This run uses the IHP SG13G2 PDK with a modified .lib file. The gates' delay, capacitance and power values were changed, so the results differ from those of the original IHP SG13G2. The other PDK files (.lef, .gds, wire RC) are unchanged.

**config.mk**
```make
export PLATFORM = ihp-sg13g2
export DESIGN_NAME = piezo_pulse_detector
export DESIGN_NICKNAME = d
export VERILOG_FILES = /design/src/rtl/piezo_pulse_detector_pkg.sv /design/src/rtl/piezo_pulse_detector_sync_chain.sv /design/src/rtl/piezo_pulse_detector.sv
export SDC_FILE = /design/constraint.sdc
export NUM_CORES = 1
export LEC_CHECK = 0
export BUFFER_PORTS_ARGS = -buffer_cell sg13g2_buf_1
export CORE_MARGIN = 22
export CORE_UTILIZATION = 50
export CTS_BUF_LIST = sg13g2_buf_2
export CTS_CLUSTER_SIZE = 4
export DETAILED_ROUTE_END_ITERATION = 8
export LIB_FILES = /design/modified/sg13g2_stdcell_typ_1p20V_25C.lib
export PLACE_DENSITY = 0.79
export SLEW_MARGIN = 40
export SYNTH_ARGS = -nofsm -noshare
export SYNTH_HDL_FRONTEND = slang
export SYNTH_SLANG_ARGS = --single-unit
```
**constraint.sdc**
```tcl
create_clock -name clock -period 5.5 [get_ports clock]
set_clock_uncertainty 0.15 [all_clocks]
set_input_delay 0.55 -clock clock [delete_from_list [all_inputs] [get_ports clock]]
set_output_delay 0.55 -clock clock [all_outputs]
set_load 0.005 [all_outputs]
```
**src/rtl/piezo_pulse_detector_pkg.sv**
```systemverilog
// Shared types and helpers for the piezo pulse detector.
// FSM encoding, statistics width and saturating arithmetic.
package piezo_pulse_detector_pkg;

    typedef enum logic [2:0] {
        ST_IDLE     = 3'd0,
        ST_QUALIFY  = 3'd1,
        ST_ACTIVE   = 3'd2,
        ST_HOLDOFF  = 3'd3,
        ST_WAIT_LOW = 3'd4
    } state_e;

    localparam int STAT_W = 16;
    localparam logic [STAT_W-1:0] STAT_MAX = '1;

    function automatic logic [STAT_W-1:0] sat_inc(
        input logic [STAT_W-1:0] v,
        input logic [STAT_W-1:0] lim
    );
        return (v >= lim) ? v : v + STAT_W'(1);
    endfunction

endpackage

```
**src/rtl/piezo_pulse_detector_sync_chain.sv**
```systemverilog
// Multi-flop synchroniser for an asynchronous single-bit input.
// Reusable for any async line entering the time-sync clock domain.
module piezo_pulse_detector_sync_chain #(
    parameter int STAGES = 2
) (
    input  logic clock,
    input  logic reset,
    input  logic d_i,
    output logic q_o
);

    logic [STAGES-1:0] sync_q;

    always_ff @(posedge clock or posedge reset) begin
        if (reset) begin
            sync_q <= '0;
        end else begin
            sync_q <= {sync_q[STAGES-2:0], d_i};
        end
    end

    assign q_o = sync_q[STAGES-1];

endmodule

```
**src/rtl/piezo_pulse_detector.sv**
```systemverilog
// Piezo hit detector: sync, glitch reject, fixed pulse, hold-off,
// timestamp and saturating event/glitch statistics.
module piezo_pulse_detector
    import piezo_pulse_detector_pkg::*;
#(
    parameter int SYNC_STAGES = 2,
    parameter int MIN_WIDTH   = 4,
    parameter int OUT_LEN     = 6,
    parameter int HOLDOFF     = 64,
    parameter int TS_W        = 32,
    parameter logic [STAT_W-1:0] SAT_MAX = STAT_MAX
) (
    input  logic              clock,
    input  logic              reset,
    input  logic              enable,
    input  logic              clear_stats,
    input  logic              piezo_raw_in,
    output logic              pulse_out,
    output logic              pulse_valid,
    output logic [TS_W-1:0]   timestamp,
    output logic [STAT_W-1:0] event_count,
    output logic [STAT_W-1:0] glitch_count,
    output logic              busy
);

    localparam int MAX_A   = (HOLDOFF > OUT_LEN) ? HOLDOFF : OUT_LEN;
    localparam int CNT_MAX = (MAX_A > MIN_WIDTH) ? MAX_A : MIN_WIDTH;
    localparam int CW      = $clog2(CNT_MAX + 1) + 1;

    localparam logic [CW-1:0] Q_LAST = CW'(MIN_WIDTH - 1);
    localparam logic [CW-1:0] O_LAST = CW'(OUT_LEN);
    localparam logic [CW-1:0] H_LAST = CW'(HOLDOFF);
    localparam logic [CW-1:0] ONE    = CW'(1);

    logic              s;
    state_e            state_q;
    logic [CW-1:0]     cnt_q;
    logic [TS_W-1:0]   timebase_q;
    logic [TS_W-1:0]   ts_hold_q;
    logic [TS_W-1:0]   stamp_q;
    logic              pulse_q;
    logic              valid_q;
    logic              busy_q;
    logic [STAT_W-1:0] event_q, event_d;
    logic [STAT_W-1:0] glitch_q, glitch_d;
    logic              hit;
    logic              glitch;

    piezo_pulse_detector_sync_chain #(
        .STAGES(SYNC_STAGES)
    ) u_sync (
        .clock(clock),
        .reset(reset),
        .d_i  (piezo_raw_in),
        .q_o  (s)
    );

    always_ff @(posedge clock or posedge reset) begin
        if (reset) begin
            timebase_q <= '0;
        end else begin
            timebase_q <= timebase_q + TS_W'(1);
        end
    end

    always_comb begin
        hit    = 1'b0;
        glitch = 1'b0;
        if (enable) begin
            unique case (state_q)
                ST_IDLE: begin
                    hit = s && (MIN_WIDTH == 1);
                end
                ST_QUALIFY: begin
                    hit    = s && (cnt_q == Q_LAST);
                    glitch = !s;
                end
                default: ;
            endcase
        end
    end

    // Clear wins over a same-cycle increment; that cycle's event is lost.
    always_comb begin
        event_d  = hit ? sat_inc(event_q, SAT_MAX) : event_q;
        glitch_d = glitch ? sat_inc(glitch_q, SAT_MAX) : glitch_q;
        if (clear_stats) begin
            event_d  = '0;
            glitch_d = '0;
        end
    end

    always_ff @(posedge clock or posedge reset) begin
        if (reset) begin
            event_q  <= '0;
            glitch_q <= '0;
        end else begin
            event_q  <= event_d;
            glitch_q <= glitch_d;
        end
    end

    always_ff @(posedge clock or posedge reset) begin
        if (reset) begin
            state_q   <= ST_IDLE;
            cnt_q     <= '0;
            ts_hold_q <= '0;
            stamp_q   <= '0;
            pulse_q   <= 1'b0;
            valid_q   <= 1'b0;
            busy_q    <= 1'b0;
        end else begin
            busy_q  <= (state_q != ST_IDLE);
            valid_q <= 1'b0;
            if (!enable) begin
                state_q <= ST_IDLE;
                pulse_q <= 1'b0;
            end else if (hit) begin
                pulse_q <= 1'b1;
                valid_q <= 1'b1;
                stamp_q <= (state_q == ST_IDLE) ? timebase_q : ts_hold_q;
                cnt_q   <= ONE;
                state_q <= ST_ACTIVE;
            end else begin
                unique case (state_q)
                    ST_IDLE: begin
                        if (s) begin
                            ts_hold_q <= timebase_q;
                            cnt_q     <= ONE;
                            state_q   <= ST_QUALIFY;
                        end
                    end
                    ST_QUALIFY: begin
                        if (!s) state_q <= ST_IDLE;
                        else    cnt_q   <= cnt_q + ONE;
                    end
                    ST_ACTIVE: begin
                        if (cnt_q == O_LAST) begin
                            pulse_q <= 1'b0;
                            cnt_q   <= ONE;
                            state_q <= (HOLDOFF == 0) ? ST_WAIT_LOW
                                                      : ST_HOLDOFF;
                        end else begin
                            cnt_q <= cnt_q + ONE;
                        end
                    end
                    ST_HOLDOFF: begin
                        if (cnt_q == H_LAST) state_q <= ST_WAIT_LOW;
                        else                 cnt_q   <= cnt_q + ONE;
                    end
                    ST_WAIT_LOW: begin
                        if (!s) state_q <= ST_IDLE;
                    end
                    default: state_q <= ST_IDLE;
                endcase
            end
        end
    end

    assign pulse_out    = pulse_q;
    assign pulse_valid  = valid_q;
    assign timestamp    = stamp_q;
    assign event_count  = event_q;
    assign glitch_count = glitch_q;
    assign busy         = busy_q;

endmodule

```
**ihp-sg13g2_excerpts/config.mk**
```make
# Some lines of ihp-sg13g2/config.mk
# The design's config.mk overrides what is set with ?=.
export DONT_USE_CELLS += \
sg13g2_lgcp_1 \
sg13g2_sighold \
sg13g2_slgcp_1 \
sg13g2_dfrbp_2
export CORE_MARGIN ?= 17.5
export PLACE_DENSITY ?= 0.65
export MIN_ROUTING_LAYER    ?= Metal2
export MAX_ROUTING_LAYER    ?= Metal5
```
**ihp-sg13g2_excerpts/tech.lef**
```lef
# Some lines of ihp-sg13g2/lef/sg13g2_tech.lef
LAYER Metal1
  TYPE ROUTING ;
  DIRECTION HORIZONTAL ;
  PITCH 0.42 ;
  WIDTH 0.16 ;
END Metal1
LAYER Metal2
  TYPE ROUTING ;
  DIRECTION VERTICAL ;
  PITCH 0.48 ;
  WIDTH 0.20 ;
END Metal2
LAYER Metal3
  TYPE ROUTING ;
  DIRECTION HORIZONTAL ;
  PITCH 0.42 ;
  WIDTH 0.20 ;
END Metal3
LAYER Metal4
  TYPE ROUTING ;
  DIRECTION VERTICAL ;
  PITCH 0.48 ;
  WIDTH 0.20 ;
END Metal4
LAYER Metal5
  TYPE ROUTING ;
  DIRECTION HORIZONTAL ;
  PITCH 0.42 ;
  WIDTH 0.20 ;
END Metal5
# Some lines of ihp-sg13g2/lef/sg13g2_stdcell.lef
SITE CoreSite
  CLASS CORE ;
  SIZE 0.48 BY 3.78 ;
END CoreSite
```
**ihp-sg13g2_excerpts/setRC.tcl**
```tcl
# Some lines of ihp-sg13g2/setRC.tcl
# Resistance in kohm and capacitance in pF, per um of wire. Final timing uses extracted values instead.
set_layer_rc -layer Metal2 -resistance 2.53519E-03 -capacitance 1.69121E-04
set_layer_rc -layer Metal3 -resistance 1.54329E-03 -capacitance 1.82832E-04
set_layer_rc -layer Metal4 -resistance 6.31424E-04 -capacitance 1.66454E-04
set_layer_rc -layer Metal5 -resistance 6.84051E-04 -capacitance 8.57431E-05
set_wire_rc -signal -resistance 2.07259E-03 -capacitance 1.73072E-04
set_wire_rc -clock -resistance 2.48603E-03 -capacitance 1.44812E-04
```
**ihp-sg13g2_excerpts/modified/cells.lib**
```liberty
/* Modified .lib (not the original IHP SG13G2 values) */
/* An excerpt, not the whole library; the values are the modified ones that the flow read. Cells:
   for some kinds of gate, the type with the most instances after synthesis. Some cells of the worst
   setup path after layout are included. Delay tables are given for some arcs of that path, cut to
   the rows and columns near its slews and loads. The other tables are samples, cut to their first
   index points. Other cells, attributes and tables are omitted. */
/* /design/modified/sg13g2_stdcell_typ_1p20V_25C.lib (modified) */
library (sg13g2_stdcell_typ_1p20V_25C) {
  delay_model : table_lookup;
  capacitive_load_unit (1,pf);
  leakage_power_unit : "1pW";
  time_unit : "1ns";
  voltage_unit : "1V";
  input_threshold_pct_fall : 50;
  input_threshold_pct_rise : 50;
  nom_voltage : 1.2;
  output_threshold_pct_fall : 50;
  output_threshold_pct_rise : 50;
  slew_lower_threshold_pct_fall : 20;
  slew_lower_threshold_pct_rise : 20;
  slew_upper_threshold_pct_fall : 80;
  slew_upper_threshold_pct_rise : 80;
  power_lut_template (POWER_7x7ds1) {
    variable_1 : input_transition_time;
    variable_2 : total_output_net_capacitance;
  }
  lu_table_template (TIMING_DELAY_7x7ds1) {
    variable_1 : input_net_transition;
    variable_2 : total_output_net_capacitance;
  }
  power_lut_template (passive_POWER_7x1ds1) {
    variable_1 : input_transition_time;
  }
  cell (sg13g2_a21oi_1) {
    area : 9.072;
    cell_leakage_power : 131.649;
    pin (Y) {
      direction : "output";
      function : "!((A1*A2)+B1)";
      timing () {
        related_pin : "A1";
        timing_sense : negative_unate;
        timing_type : combinational;
        cell_rise (TIMING_DELAY_7x7ds1) {
          index_1 ("0.0186, 0.0966");
          index_2 ("0.001, 0.0234");
          values ( \
            "0.0619215, 0.235888", \
            "0.0958951, 0.278734" \
          );
        }
      }
    }
    pin (A1) {
      direction : "input";
      capacitance : 0.00346601;
      rise_capacitance : 0.00343381;
      fall_capacitance : 0.00349821;
    }
    pin (A2) {
      direction : "input";
      capacitance : 0.00350691;
      rise_capacitance : 0.00356019;
      fall_capacitance : 0.00345363;
    }
    pin (B1) {
      direction : "input";
      capacitance : 0.00331003;
      rise_capacitance : 0.00339112;
      fall_capacitance : 0.00322896;
    }
  }
  cell (sg13g2_and2_1) {
    area : 9.072;
    cell_leakage_power : 110.088;
    pin (X) {
      direction : "output";
      function : "(A*B)";
    }
    pin (A) {
      direction : "input";
      capacitance : 0.00203405;
      rise_capacitance : 0.0020355;
      fall_capacitance : 0.00203259;
    }
    pin (B) {
      direction : "input";
      capacitance : 0.0020289;
      rise_capacitance : 0.0020716;
      fall_capacitance : 0.00198619;
    }
  }
  cell (sg13g2_and4_1) {
    area : 14.5152;
    pin (X) {
      direction : "output";
      function : "(A*B*C*D)";
      timing () {
        related_pin : "B";
        timing_sense : positive_unate;
        timing_type : combinational;
        cell_rise (TIMING_DELAY_7x7ds1) {
          index_1 ("0.0966, 0.174, 0.3294");
          index_2 ("0.001, 0.0234");
          values ( \
            "0.157046, 0.240545", \
            "0.18056, 0.26552", \
            "0.217087, 0.304998" \
          );
        }
      }
    }
    pin (A) {
      direction : "input";
      capacitance : 0.00189582;
      rise_capacitance : 0.00188512;
      fall_capacitance : 0.00190651;
    }
    pin (B) {
      direction : "input";
      capacitance : 0.00199663;
      rise_capacitance : 0.00202421;
      fall_capacitance : 0.00196905;
    }
    pin (C) {
      direction : "input";
      capacitance : 0.00199295;
      rise_capacitance : 0.00202798;
      fall_capacitance : 0.00195793;
    }
    pin (D) {
      direction : "input";
      capacitance : 0.00199932;
      rise_capacitance : 0.0020419;
      fall_capacitance : 0.00195674;
    }
  }
  cell (sg13g2_buf_1) {
    area : 7.2576;
    cell_leakage_power : 90.4599;
    pin (X) {
      direction : "output";
      function : "A";
      timing () {
        related_pin : "A";
        timing_sense : positive_unate;
        timing_type : combinational;
        cell_rise (TIMING_DELAY_7x7ds1) {
          index_1 ("0.0186, 0.0966");
          index_2 ("0.0234, 0.039");
          values ( \
            "0.129153, 0.177958", \
            "0.167135, 0.21602" \
          );
        }
        cell_fall (TIMING_DELAY_7x7ds1) {
          index_1 ("0.0186, 0.0966, 0.174, 0.3294");
          index_2 ("0.001, 0.0234, 0.039");
          values ( \
            "0.0590221, 0.120838, 0.159907", \
            "0.0957391, 0.159192, 0.198335", \
            "0.118072, 0.18308, 0.222345", \
            "0.148652, 0.21794, 0.257098" \
          );
        }
      }
    }
    pin (A) {
      direction : "input";
      capacitance : 0.00208232;
      rise_capacitance : 0.00210931;
      fall_capacitance : 0.00205533;
    }
  }
  cell (sg13g2_dfrbpq_1) {
    area : 48.9888;
    cell_leakage_power : 622.83;
    pin (Q) {
      direction : "output";
      function : "IQ";
      timing () {
        related_pin : "CLK";
        timing_sense : non_unate;
        timing_type : rising_edge;
        cell_rise (TIMING_DELAY_7x7ds1) {
          index_1 ("0.0186, 0.0966, 0.174");
          index_2 ("0.001, 0.0234");
          values ( \
            "0.118797, 0.168383", \
            "0.147351, 0.197374", \
            "0.16686, 0.21679" \
          );
        }
      }
    }
    pin (CLK) {
      direction : "input";
      capacitance : 0.0026312;
      rise_capacitance : 0.00282088;
      fall_capacitance : 0.00240989;
      internal_power () {
        rise_power (passive_POWER_7x1ds1) {
          index_1 ("0.0186, 0.0966");
          values ( \
            "0.0133666, 0.0128992" \
          );
        }
      }
    }
    pin (D) {
      direction : "input";
      capacitance : 0.00134864;
      rise_capacitance : 0.00133905;
      fall_capacitance : 0.00135823;
    }
    pin (RESET_B) {
      direction : "input";
      capacitance : 0.00483233;
      rise_capacitance : 0.00484176;
      fall_capacitance : 0.00482446;
    }
    ff (IQ,IQN) {
      clear : "RESET_B'";
      clocked_on : "CLK";
      next_state : "D";
    }
  }
  cell (sg13g2_inv_1) {
    area : 5.4432;
    cell_leakage_power : 78.124;
    pin (Y) {
      direction : "output";
      function : "!(A)";
      timing () {
        related_pin : "A";
        timing_sense : negative_unate;
        timing_type : combinational;
        cell_rise (TIMING_DELAY_7x7ds1) {
          index_1 ("0.0186, 0.0966, 0.174");
          index_2 ("0.001, 0.0234");
          values ( \
            "0.0265285, 0.109517", \
            "0.0513851, 0.164319", \
            "0.0638025, 0.207729" \
          );
        }
      }
    }
    pin (A) {
      direction : "input";
      capacitance : 0.00283878;
      rise_capacitance : 0.00289001;
      fall_capacitance : 0.00278755;
    }
  }
  cell (sg13g2_mux2_1) {
    area : 18.144;
    cell_leakage_power : 152.73;
    pin (X) {
      direction : "output";
      function : "(!S*A0)+(S*A1)";
      timing () {
        related_pin : "A0";
        timing_sense : positive_unate;
        timing_type : combinational;
        cell_rise (TIMING_DELAY_7x7ds1) {
          index_1 ("0.0186, 0.0966");
          index_2 ("0.001, 0.0234");
          values ( \
            "0.0606548, 0.114873", \
            "0.08792, 0.142394" \
          );
        }
      }
      internal_power () {
        related_pin : "S";
        rise_power (POWER_7x7ds1) {
          index_1 ("0.0186, 0.0966, 0.174");
          index_2 ("0.001, 0.0234, 0.039");
          values ( \
            "0.00943984, 0.00983566, 0.00986426", \
            "0.00934485, 0.0097206, 0.00978134", \
            "0.0093124, 0.00961452, 0.00967858" \
          );
        }
      }
    }
    pin (A0) {
      direction : "input";
      capacitance : 0.00272494;
      rise_capacitance : 0.00276655;
      fall_capacitance : 0.00268332;
    }
    pin (A1) {
      direction : "input";
      capacitance : 0.00282692;
      rise_capacitance : 0.00286836;
      fall_capacitance : 0.00278547;
    }
    pin (S) {
      direction : "input";
      capacitance : 0.0049493;
      rise_capacitance : 0.00499466;
      fall_capacitance : 0.00490395;
    }
  }
  cell (sg13g2_nand2_1) {
    area : 7.2576;
    cell_leakage_power : 55.247;
    pin (Y) {
      direction : "output";
      function : "!(A*B)";
      timing () {
        related_pin : "A";
        timing_sense : negative_unate;
        timing_type : combinational;
        cell_fall (TIMING_DELAY_7x7ds1) {
          index_1 ("0.0966, 0.174");
          index_2 ("0.001, 0.0234, 0.039, 0.0648");
          values ( \
            "0.0725157, 0.226871, 0.315342, 0.45975", \
            "0.0901086, 0.275641, 0.37016, 0.51705" \
          );
        }
      }
    }
    pin (A) {
      direction : "input";
      capacitance : 0.0024819;
      rise_capacitance : 0.00251777;
      fall_capacitance : 0.00244603;
    }
    pin (B) {
      direction : "input";
      capacitance : 0.00256118;
      rise_capacitance : 0.00266259;
      fall_capacitance : 0.00245977;
    }
  }
  cell (sg13g2_nor2_1) {
    area : 7.2576;
    cell_leakage_power : 61.3634;
    pin (Y) {
      direction : "output";
      function : "!(A+B)";
    }
    pin (A) {
      direction : "input";
      capacitance : 0.00319271;
      rise_capacitance : 0.00316279;
      fall_capacitance : 0.00322264;
    }
    pin (B) {
      direction : "input";
      capacitance : 0.00306501;
      rise_capacitance : 0.00314241;
      fall_capacitance : 0.00298761;
    }
  }
  cell (sg13g2_nor2b_2) {
    area : 12.7008;
    pin (Y) {
      direction : "output";
      function : "!(A+!B_N)";
      timing () {
        related_pin : "B_N";
        timing_sense : positive_unate;
        timing_type : combinational;
        cell_rise (TIMING_DELAY_7x7ds1) {
          index_1 ("0.0966, 0.174, 0.3294");
          index_2 ("0.001, 0.0468");
          values ( \
            "0.165549, 0.35802", \
            "0.201399, 0.394996", \
            "0.254032, 0.4499" \
          );
        }
      }
    }
    pin (A) {
      direction : "input";
      capacitance : 0.00595523;
      rise_capacitance : 0.00611938;
      fall_capacitance : 0.0057911;
    }
    pin (B_N) {
      direction : "input";
      capacitance : 0.00281449;
      rise_capacitance : 0.00286127;
      fall_capacitance : 0.00276772;
    }
  }
  cell (sg13g2_o21ai_1) {
    area : 9.072;
    cell_leakage_power : 92.4472;
    pin (Y) {
      direction : "output";
      function : "!((A1+A2)*B1)";
      timing () {
        related_pin : "A1";
        timing_sense : negative_unate;
        timing_type : combinational;
        cell_rise (TIMING_DELAY_7x7ds1) {
          index_1 ("0.0186, 0.0966, 0.174");
          index_2 ("0.001, 0.0234, 0.039");
          values ( \
            "0.0835519, 0.279534, 0.41373", \
            "0.119185, 0.32004, 0.45459", \
            "0.142355, 0.354706, 0.489749" \
          );
        }
      }
    }
    pin (A1) {
      direction : "input";
      capacitance : 0.0028321;
      rise_capacitance : 0.00290991;
      fall_capacitance : 0.00275429;
    }
    pin (A2) {
      direction : "input";
      capacitance : 0.0028061;
      rise_capacitance : 0.00296313;
      fall_capacitance : 0.00264907;
    }
    pin (B1) {
      direction : "input";
      capacitance : 0.00269609;
      rise_capacitance : 0.00277168;
      fall_capacitance : 0.0026205;
    }
  }
  cell (sg13g2_or3_1) {
    area : 12.7008;
    cell_leakage_power : 159.719;
    pin (X) {
      direction : "output";
      function : "(A+B+C)";
      timing () {
        related_pin : "A";
        timing_sense : positive_unate;
        timing_type : combinational;
        cell_rise (TIMING_DELAY_7x7ds1) {
          index_1 ("0.0186, 0.0966");
          index_2 ("0.001, 0.0234, 0.039");
          values ( \
            "0.0839233, 0.171856, 0.228679", \
            "0.137075, 0.22552, 0.282291" \
          );
        }
      }
    }
    pin (A) {
      direction : "input";
      capacitance : 0.00277583;
      rise_capacitance : 0.00278715;
      fall_capacitance : 0.00276452;
    }
    pin (B) {
      direction : "input";
      capacitance : 0.00270456;
      rise_capacitance : 0.00274389;
      fall_capacitance : 0.00266524;
    }
    pin (C) {
      direction : "input";
      capacitance : 0.0025713;
      rise_capacitance : 0.00267435;
      fall_capacitance : 0.00246825;
    }
  }
  cell (sg13g2_xnor2_1) {
    area : 14.5152;
    cell_leakage_power : 194.767;
    pin (Y) {
      direction : "output";
      function : "!(A^B)";
      timing () {
        related_pin : "A";
        timing_sense : non_unate;
        timing_type : combinational;
        cell_rise (TIMING_DELAY_7x7ds1) {
          index_1 ("0.0186, 0.0966, 0.174");
          index_2 ("0.001, 0.0234");
          values ( \
            "0.042429, 0.145404", \
            "0.0639115, 0.170495", \
            "0.0772568, 0.192166" \
          );
        }
      }
      internal_power () {
        related_pin : "B";
        rise_power (POWER_7x7ds1) {
          index_1 ("0.0186, 0.0966, 0.174");
          index_2 ("0.001, 0.0234");
          values ( \
            "0.0111365, 0.0110902", \
            "0.0106645, 0.0108852", \
            "0.0106723, 0.0109047" \
          );
        }
      }
    }
    pin (A) {
      direction : "input";
      capacitance : 0.00505961;
      rise_capacitance : 0.00508948;
      fall_capacitance : 0.00502974;
    }
    pin (B) {
      direction : "input";
      capacitance : 0.00457948;
      rise_capacitance : 0.00459865;
      fall_capacitance : 0.00456031;
    }
  }
}
```
Results with the modified .lib:
### Use of the excerpt's cells after synthesis

Instances and area:

| cell type | count | area (um^2) |
|---|---|---|
| dfrbpq_1 | 144 | 7054.4 |
| nand2_1 | 59 | 428.2 |
| a21oi_1 | 52 | 471.7 |
| o21ai_1 | 50 | 453.6 |
| nor2_1 | 40 | 290.3 |
| and2_1 | 38 | 344.7 |
| mux2_1 | 36 | 653.2 |
| xnor2_1 | 34 | 493.5 |
| buf_1 | 33 | 239.5 |
| inv_1 | 22 | 119.8 |
| and4_1 | 13 | 188.7 |
| or3_1 | 4 | 50.8 |
| nor2b_2 | 1 | 12.7 |
| other types (20) | 134 | 1533.1 |
| all cells | 660 | 12334.3 |

### Worst setup path after layout, arc by arc

Loads are pin plus wire capacitance. Wire resistance can move a delay away from a plain table lookup.

| launch | value |
|---|---|
| path kind | in2reg |
| input arrival | 0.5500 ns |

Arc by arc:

| cell type | pins | transitions | wire delay to the input (ns) | input transition (ns) | load capacitance (pF) | cell delay (ns) | output arrival (ns) |
|---|---|---|---|---|---|---|---|
| buf_1 | A -> X | rise -> rise | 0.0001 | 0.0002 | 0.0240 | 0.1218 | 0.6719 |
| nor2b_2 | B_N -> Y | rise -> rise | 0.0003 | 0.1162 | 0.0186 | 0.2484 | 0.9206 |
| and4_1 | B -> X | rise -> rise | 0.0003 | 0.1415 | 0.0214 | 0.2474 | 1.1682 |
| nand2_1 | A -> Y | rise -> fall | 0.0003 | 0.1110 | 0.0346 | 0.2997 | 1.4682 |
| buf_1 | A -> X | fall -> fall | 0.0007 | 0.2828 | 0.0243 | 0.2094 | 1.6784 |
| buf_1 | A -> X | fall -> fall | 0.0006 | 0.0944 | 0.0308 | 0.1763 | 1.8552 |
| buf_1 | A -> X | fall -> fall | 0.0006 | 0.1134 | 0.0205 | 0.1558 | 2.0116 |
| buf_1 | A -> X | fall -> fall | 0.0003 | 0.0814 | 0.0187 | 0.1383 | 2.1502 |
| buf_1 | A -> X | fall -> fall | 0.0002 | 0.0748 | 0.0236 | 0.1488 | 2.2992 |
| buf_1 | A -> X | fall -> fall | 0.0003 | 0.0891 | 0.0205 | 0.1472 | 2.4467 |
| o21ai_1 | A1 -> Y | fall -> rise | 0.0001 | 0.0810 | 0.0056 | 0.1534 | 2.6001 |

| at the end point | value |
|---|---|
| arrival | 2.6002 ns |
| required time | 5.7028 ns |
| slack | 3.1026 ns |

Results with the modified .lib:
==> impl_metrics.tcl <==
set metrics [dict create \
    cts.sinks 144 \
    synth.area.top_cells "dfrbpq_1 57%, mux2_1 5.3%, xnor2_1 4.0%" \
    startpoint "enable" \
    hold_class "flip-flop to flip-flop" \
    slew_viol_final 0 \
    critPathKind "input port to flip-flop" \
    dieArea_sq_mm 0.04043 \
    seqCellArea_sq_mm 0.007054 \
    synth.top_cell.area_share_pct 57.19 \
    drv_fanout 1 \
    layout-drive-gt1-share_pct 7.170 \
    path_cells "buf_1 -> nor2b_2 -> and4_1 -> nand2_1 -> buf_1 -> buf_1 -> buf_1 -> buf_1 -> buf_1 -> buf_1 -> o21ai_1" \
    highest_layer "Metal5" \
    route.detailed.drc 0 \
    wl_mm 21.00 \
    synthCells 660 \
    drt-vias-per-instance 6.418 \
    postRouteAntennaNets 0 \
    vias 5102 \
    placed_area_sq_mm 0.01273 \
    rows 41 \
    grt.total_usage_pct 7.050 \
    finalSetupTns_ns 0 \
    drt_iter0_drc 242 \
    area_growth_pct 7.635 \
    place_inst 729 \
    yosys.area_share.xor_xnor_pct 5.178 \
    grt_pass1_wl_mm 33.43 \
    synth_cell_types 33 \
    crit_arrival_ns 2.60 \
    multi_input_area_sq_mm 0.004654 \
    core_area_sq_mm 0.02433 \
    grt_pass1_vias 5136 \
    avgSynthCellArea_sq_um 18.69 \
    layout_worst_path_cycle_share_pct 43.59 \
    worst_path_max_delay_cell "nand2_1" \
    cts_max_level 5 \
    clkLatencyLatePin_ns 0.47 \
    ys_warn_count 1 \
    synth_compound_area_share_pct 7.914 \
    synth_comb_area_leader "simple AND/OR/NAND/NOR gates" \
    violations "max-fanout violations" \
    synthTopCellsByCount "144 x dfrbpq_1, 59 x nand2_1, 52 x a21oi_1" \
    max-vdd-ir-drop_v 0.001184 \
    worstPathMaxFanout 8 \
    cts_setup_buffers 0 \
    initial_core_util_pct 50.70 \
    endpoint_kind "flip-flop" \
    holdCritStartpoint "u_sync.sync_q[0]$_DFF_PP0_" \
    grt_start_max_net_pins 17 \
    synth_most_common_cell "dfrbpq_1" \
    fmax_mhz 417.1 \
    synth-seq-cells 144 \
    cp-start-kind "input port" \
    synth_ff_type "dfrbpq_1" \
    die_w_microns 201.1 \
    reg2reg_depth 10 \
    r2r-start "cnt_q[3]$_DFFE_PP0P_" \
    cts_buffers 49 \
    place_congestion 0.4883 \
    critPathRequiredTime_ns 5.70 \
    metal3_length_mm 9.145 \
    synthesis.nets 665 \
    maxCapViolations 0 \
    drt-pass1-iter-count 5 \
    die_h_microns 201.1 \
    pin_count 72 \
    path_common_cell "buf_1" \
    synth_area_leader_cell "dfrbpq_1" \
    p_leak_nw 529.7 \
    max_stage_delay_ns 0.30 \
    worstHoldPathCells 0 \
    stdcell_count 795 \
    wl_metal2_mm 11.39 \
    synthSimpleGateAreaFrac_pct 19.34 \
    rsz0062_at_grt "no" \
    powerDensity_mw_per_mm2 166.2 \
    synthMuxAreaShare_pct 5.296 \
    wl_per_cell_microns 26.41 \
    post-route-cell-area_sq_mm 0.01328 \
    clk_path_buf_depth 3 \
    clk_pin_slew_worst_paths_ns 0.07 \
    synth-seq-area-share_pct 57.19 \
    relSlewSlack_pct 71.59 \
    grt_antenna_before_repair 0 \
    grt_overflow 0 \
    n_tap_cell 0 \
    min_period_ns 2.397 \
    root_buffer "buf_2" \
    dpl.hpwl_mm 15.51 \
    worst_pin_slew_ns 0.7124 \
    status "finished, violations left" \
    fillers 1285 \
    hold_violations 0 \
    tritoncts "done" \
    final_nets 786 \
    wl_metal4_microns 441 \
    antenna-diode-count 0 \
    portBuffers 71 \
    netlist_area_sq_mm 0.01233 \
    setup_viol 0 \
]
==> power by group <==
part	switching [mW]	total, mW	internal, mW
Sequential	0.0112	1.74	1.73
Clock	0.252	0.395	0.143
Combinational	0.0484	0.0732	0.0248
==> cell families after synthesis <==
logic type,after synthesis
AOI/OAI and AO/OA,106
xor gates and xnor gates,44
buffers and inverters,77
DFF,144
muxes,36
and+or+nand+nor,253
==> worst max-delay path, delay by kind of cell <==
kind            cells  cell delay (ns)
simple gates        3             0.80
buf+inv             7             1.11
compound gates      1             0.15
==> layout make-up <==
type / count / area share [%]
clock inverters: 16 / 0.6560
multi-input cells: 439 / 35.06
inverters: 23 / 0.9567
clock buffers: 49 / 3.348
flip-flops and latches: 144 / 53.14
repair buffers: 124 / 6.847
==> sequential cells by signal, indices dropped and copies added, names as in the netlist <==
signal,cells
event_count,16
glitch_count,16
busy,1
pulse_out,1
u_sync.sync_q,2
cnt_q,8
timestamp,32
state_q,3
ts_hold_q,32
pulse_valid,1
timebase_q,32
==> repair_timing <==
action                                 4_1_cts  5_1_grt
resized for setup                            0        0
setup endpoints to repair                    0        0
hold buffers                                 0        1
endpoints found under the hold margin        0        1
==> worst paths after layout <==
kind	to	slack, ns
min in group asynchronous	timestamp[21]$_DFFE_PP0P_	0.26
min	u_sync.sync_q[1]$_DFF_PP0_	0.01
max	timestamp[18]$_DFFE_PP0P_	3.10
max reg2reg	timestamp[18]$_DFFE_PP0P_	3.14
min reg2reg	u_sync.sync_q[1]$_DFF_PP0_	0.01
max in group asynchronous	timestamp[16]$_DFFE_PP0P_	3.65
==> layout by cell type, fill, tap and decap left out, drive strengths merged, types with 11 or more instances in the layout <==
cell	instances
nor4	13
nand2	59
nor2	40
dfrbpq	144
o21ai	50
a21oi	52
inv	39
nand4	20
and4	13
xnor2	34
buf	172
mux2	36
and2	38
and3	11
nor3	16
nand3	22
==> layer usage <==
| layer | GRT usage [%] | up-vias |
|---|---|---|
| Metal5 | 0 | - |
| Metal1 | - | 2617 |
| Metal3 | 10.75 | 105 |
| Metal4 | 0 | 4 |
| Metal2 | 18.31 | 2376 |
==> per-stage QoR <==
stage               util, %  hold WS [ns]  total power [mW]  setup WS [ns]
detailed placement    52.32      -0.01090             1.845          2.643
CTS                   54.51      0.007591             2.210          3.137
finish                54.58       0.01184             2.207          3.103
floorplan                 -      -0.01156             1.831          1.762
global placement      52.32      -0.01060             1.841          2.851
global route          54.58       0.01588             2.265          2.884
(Power assumes the default switching activity.)
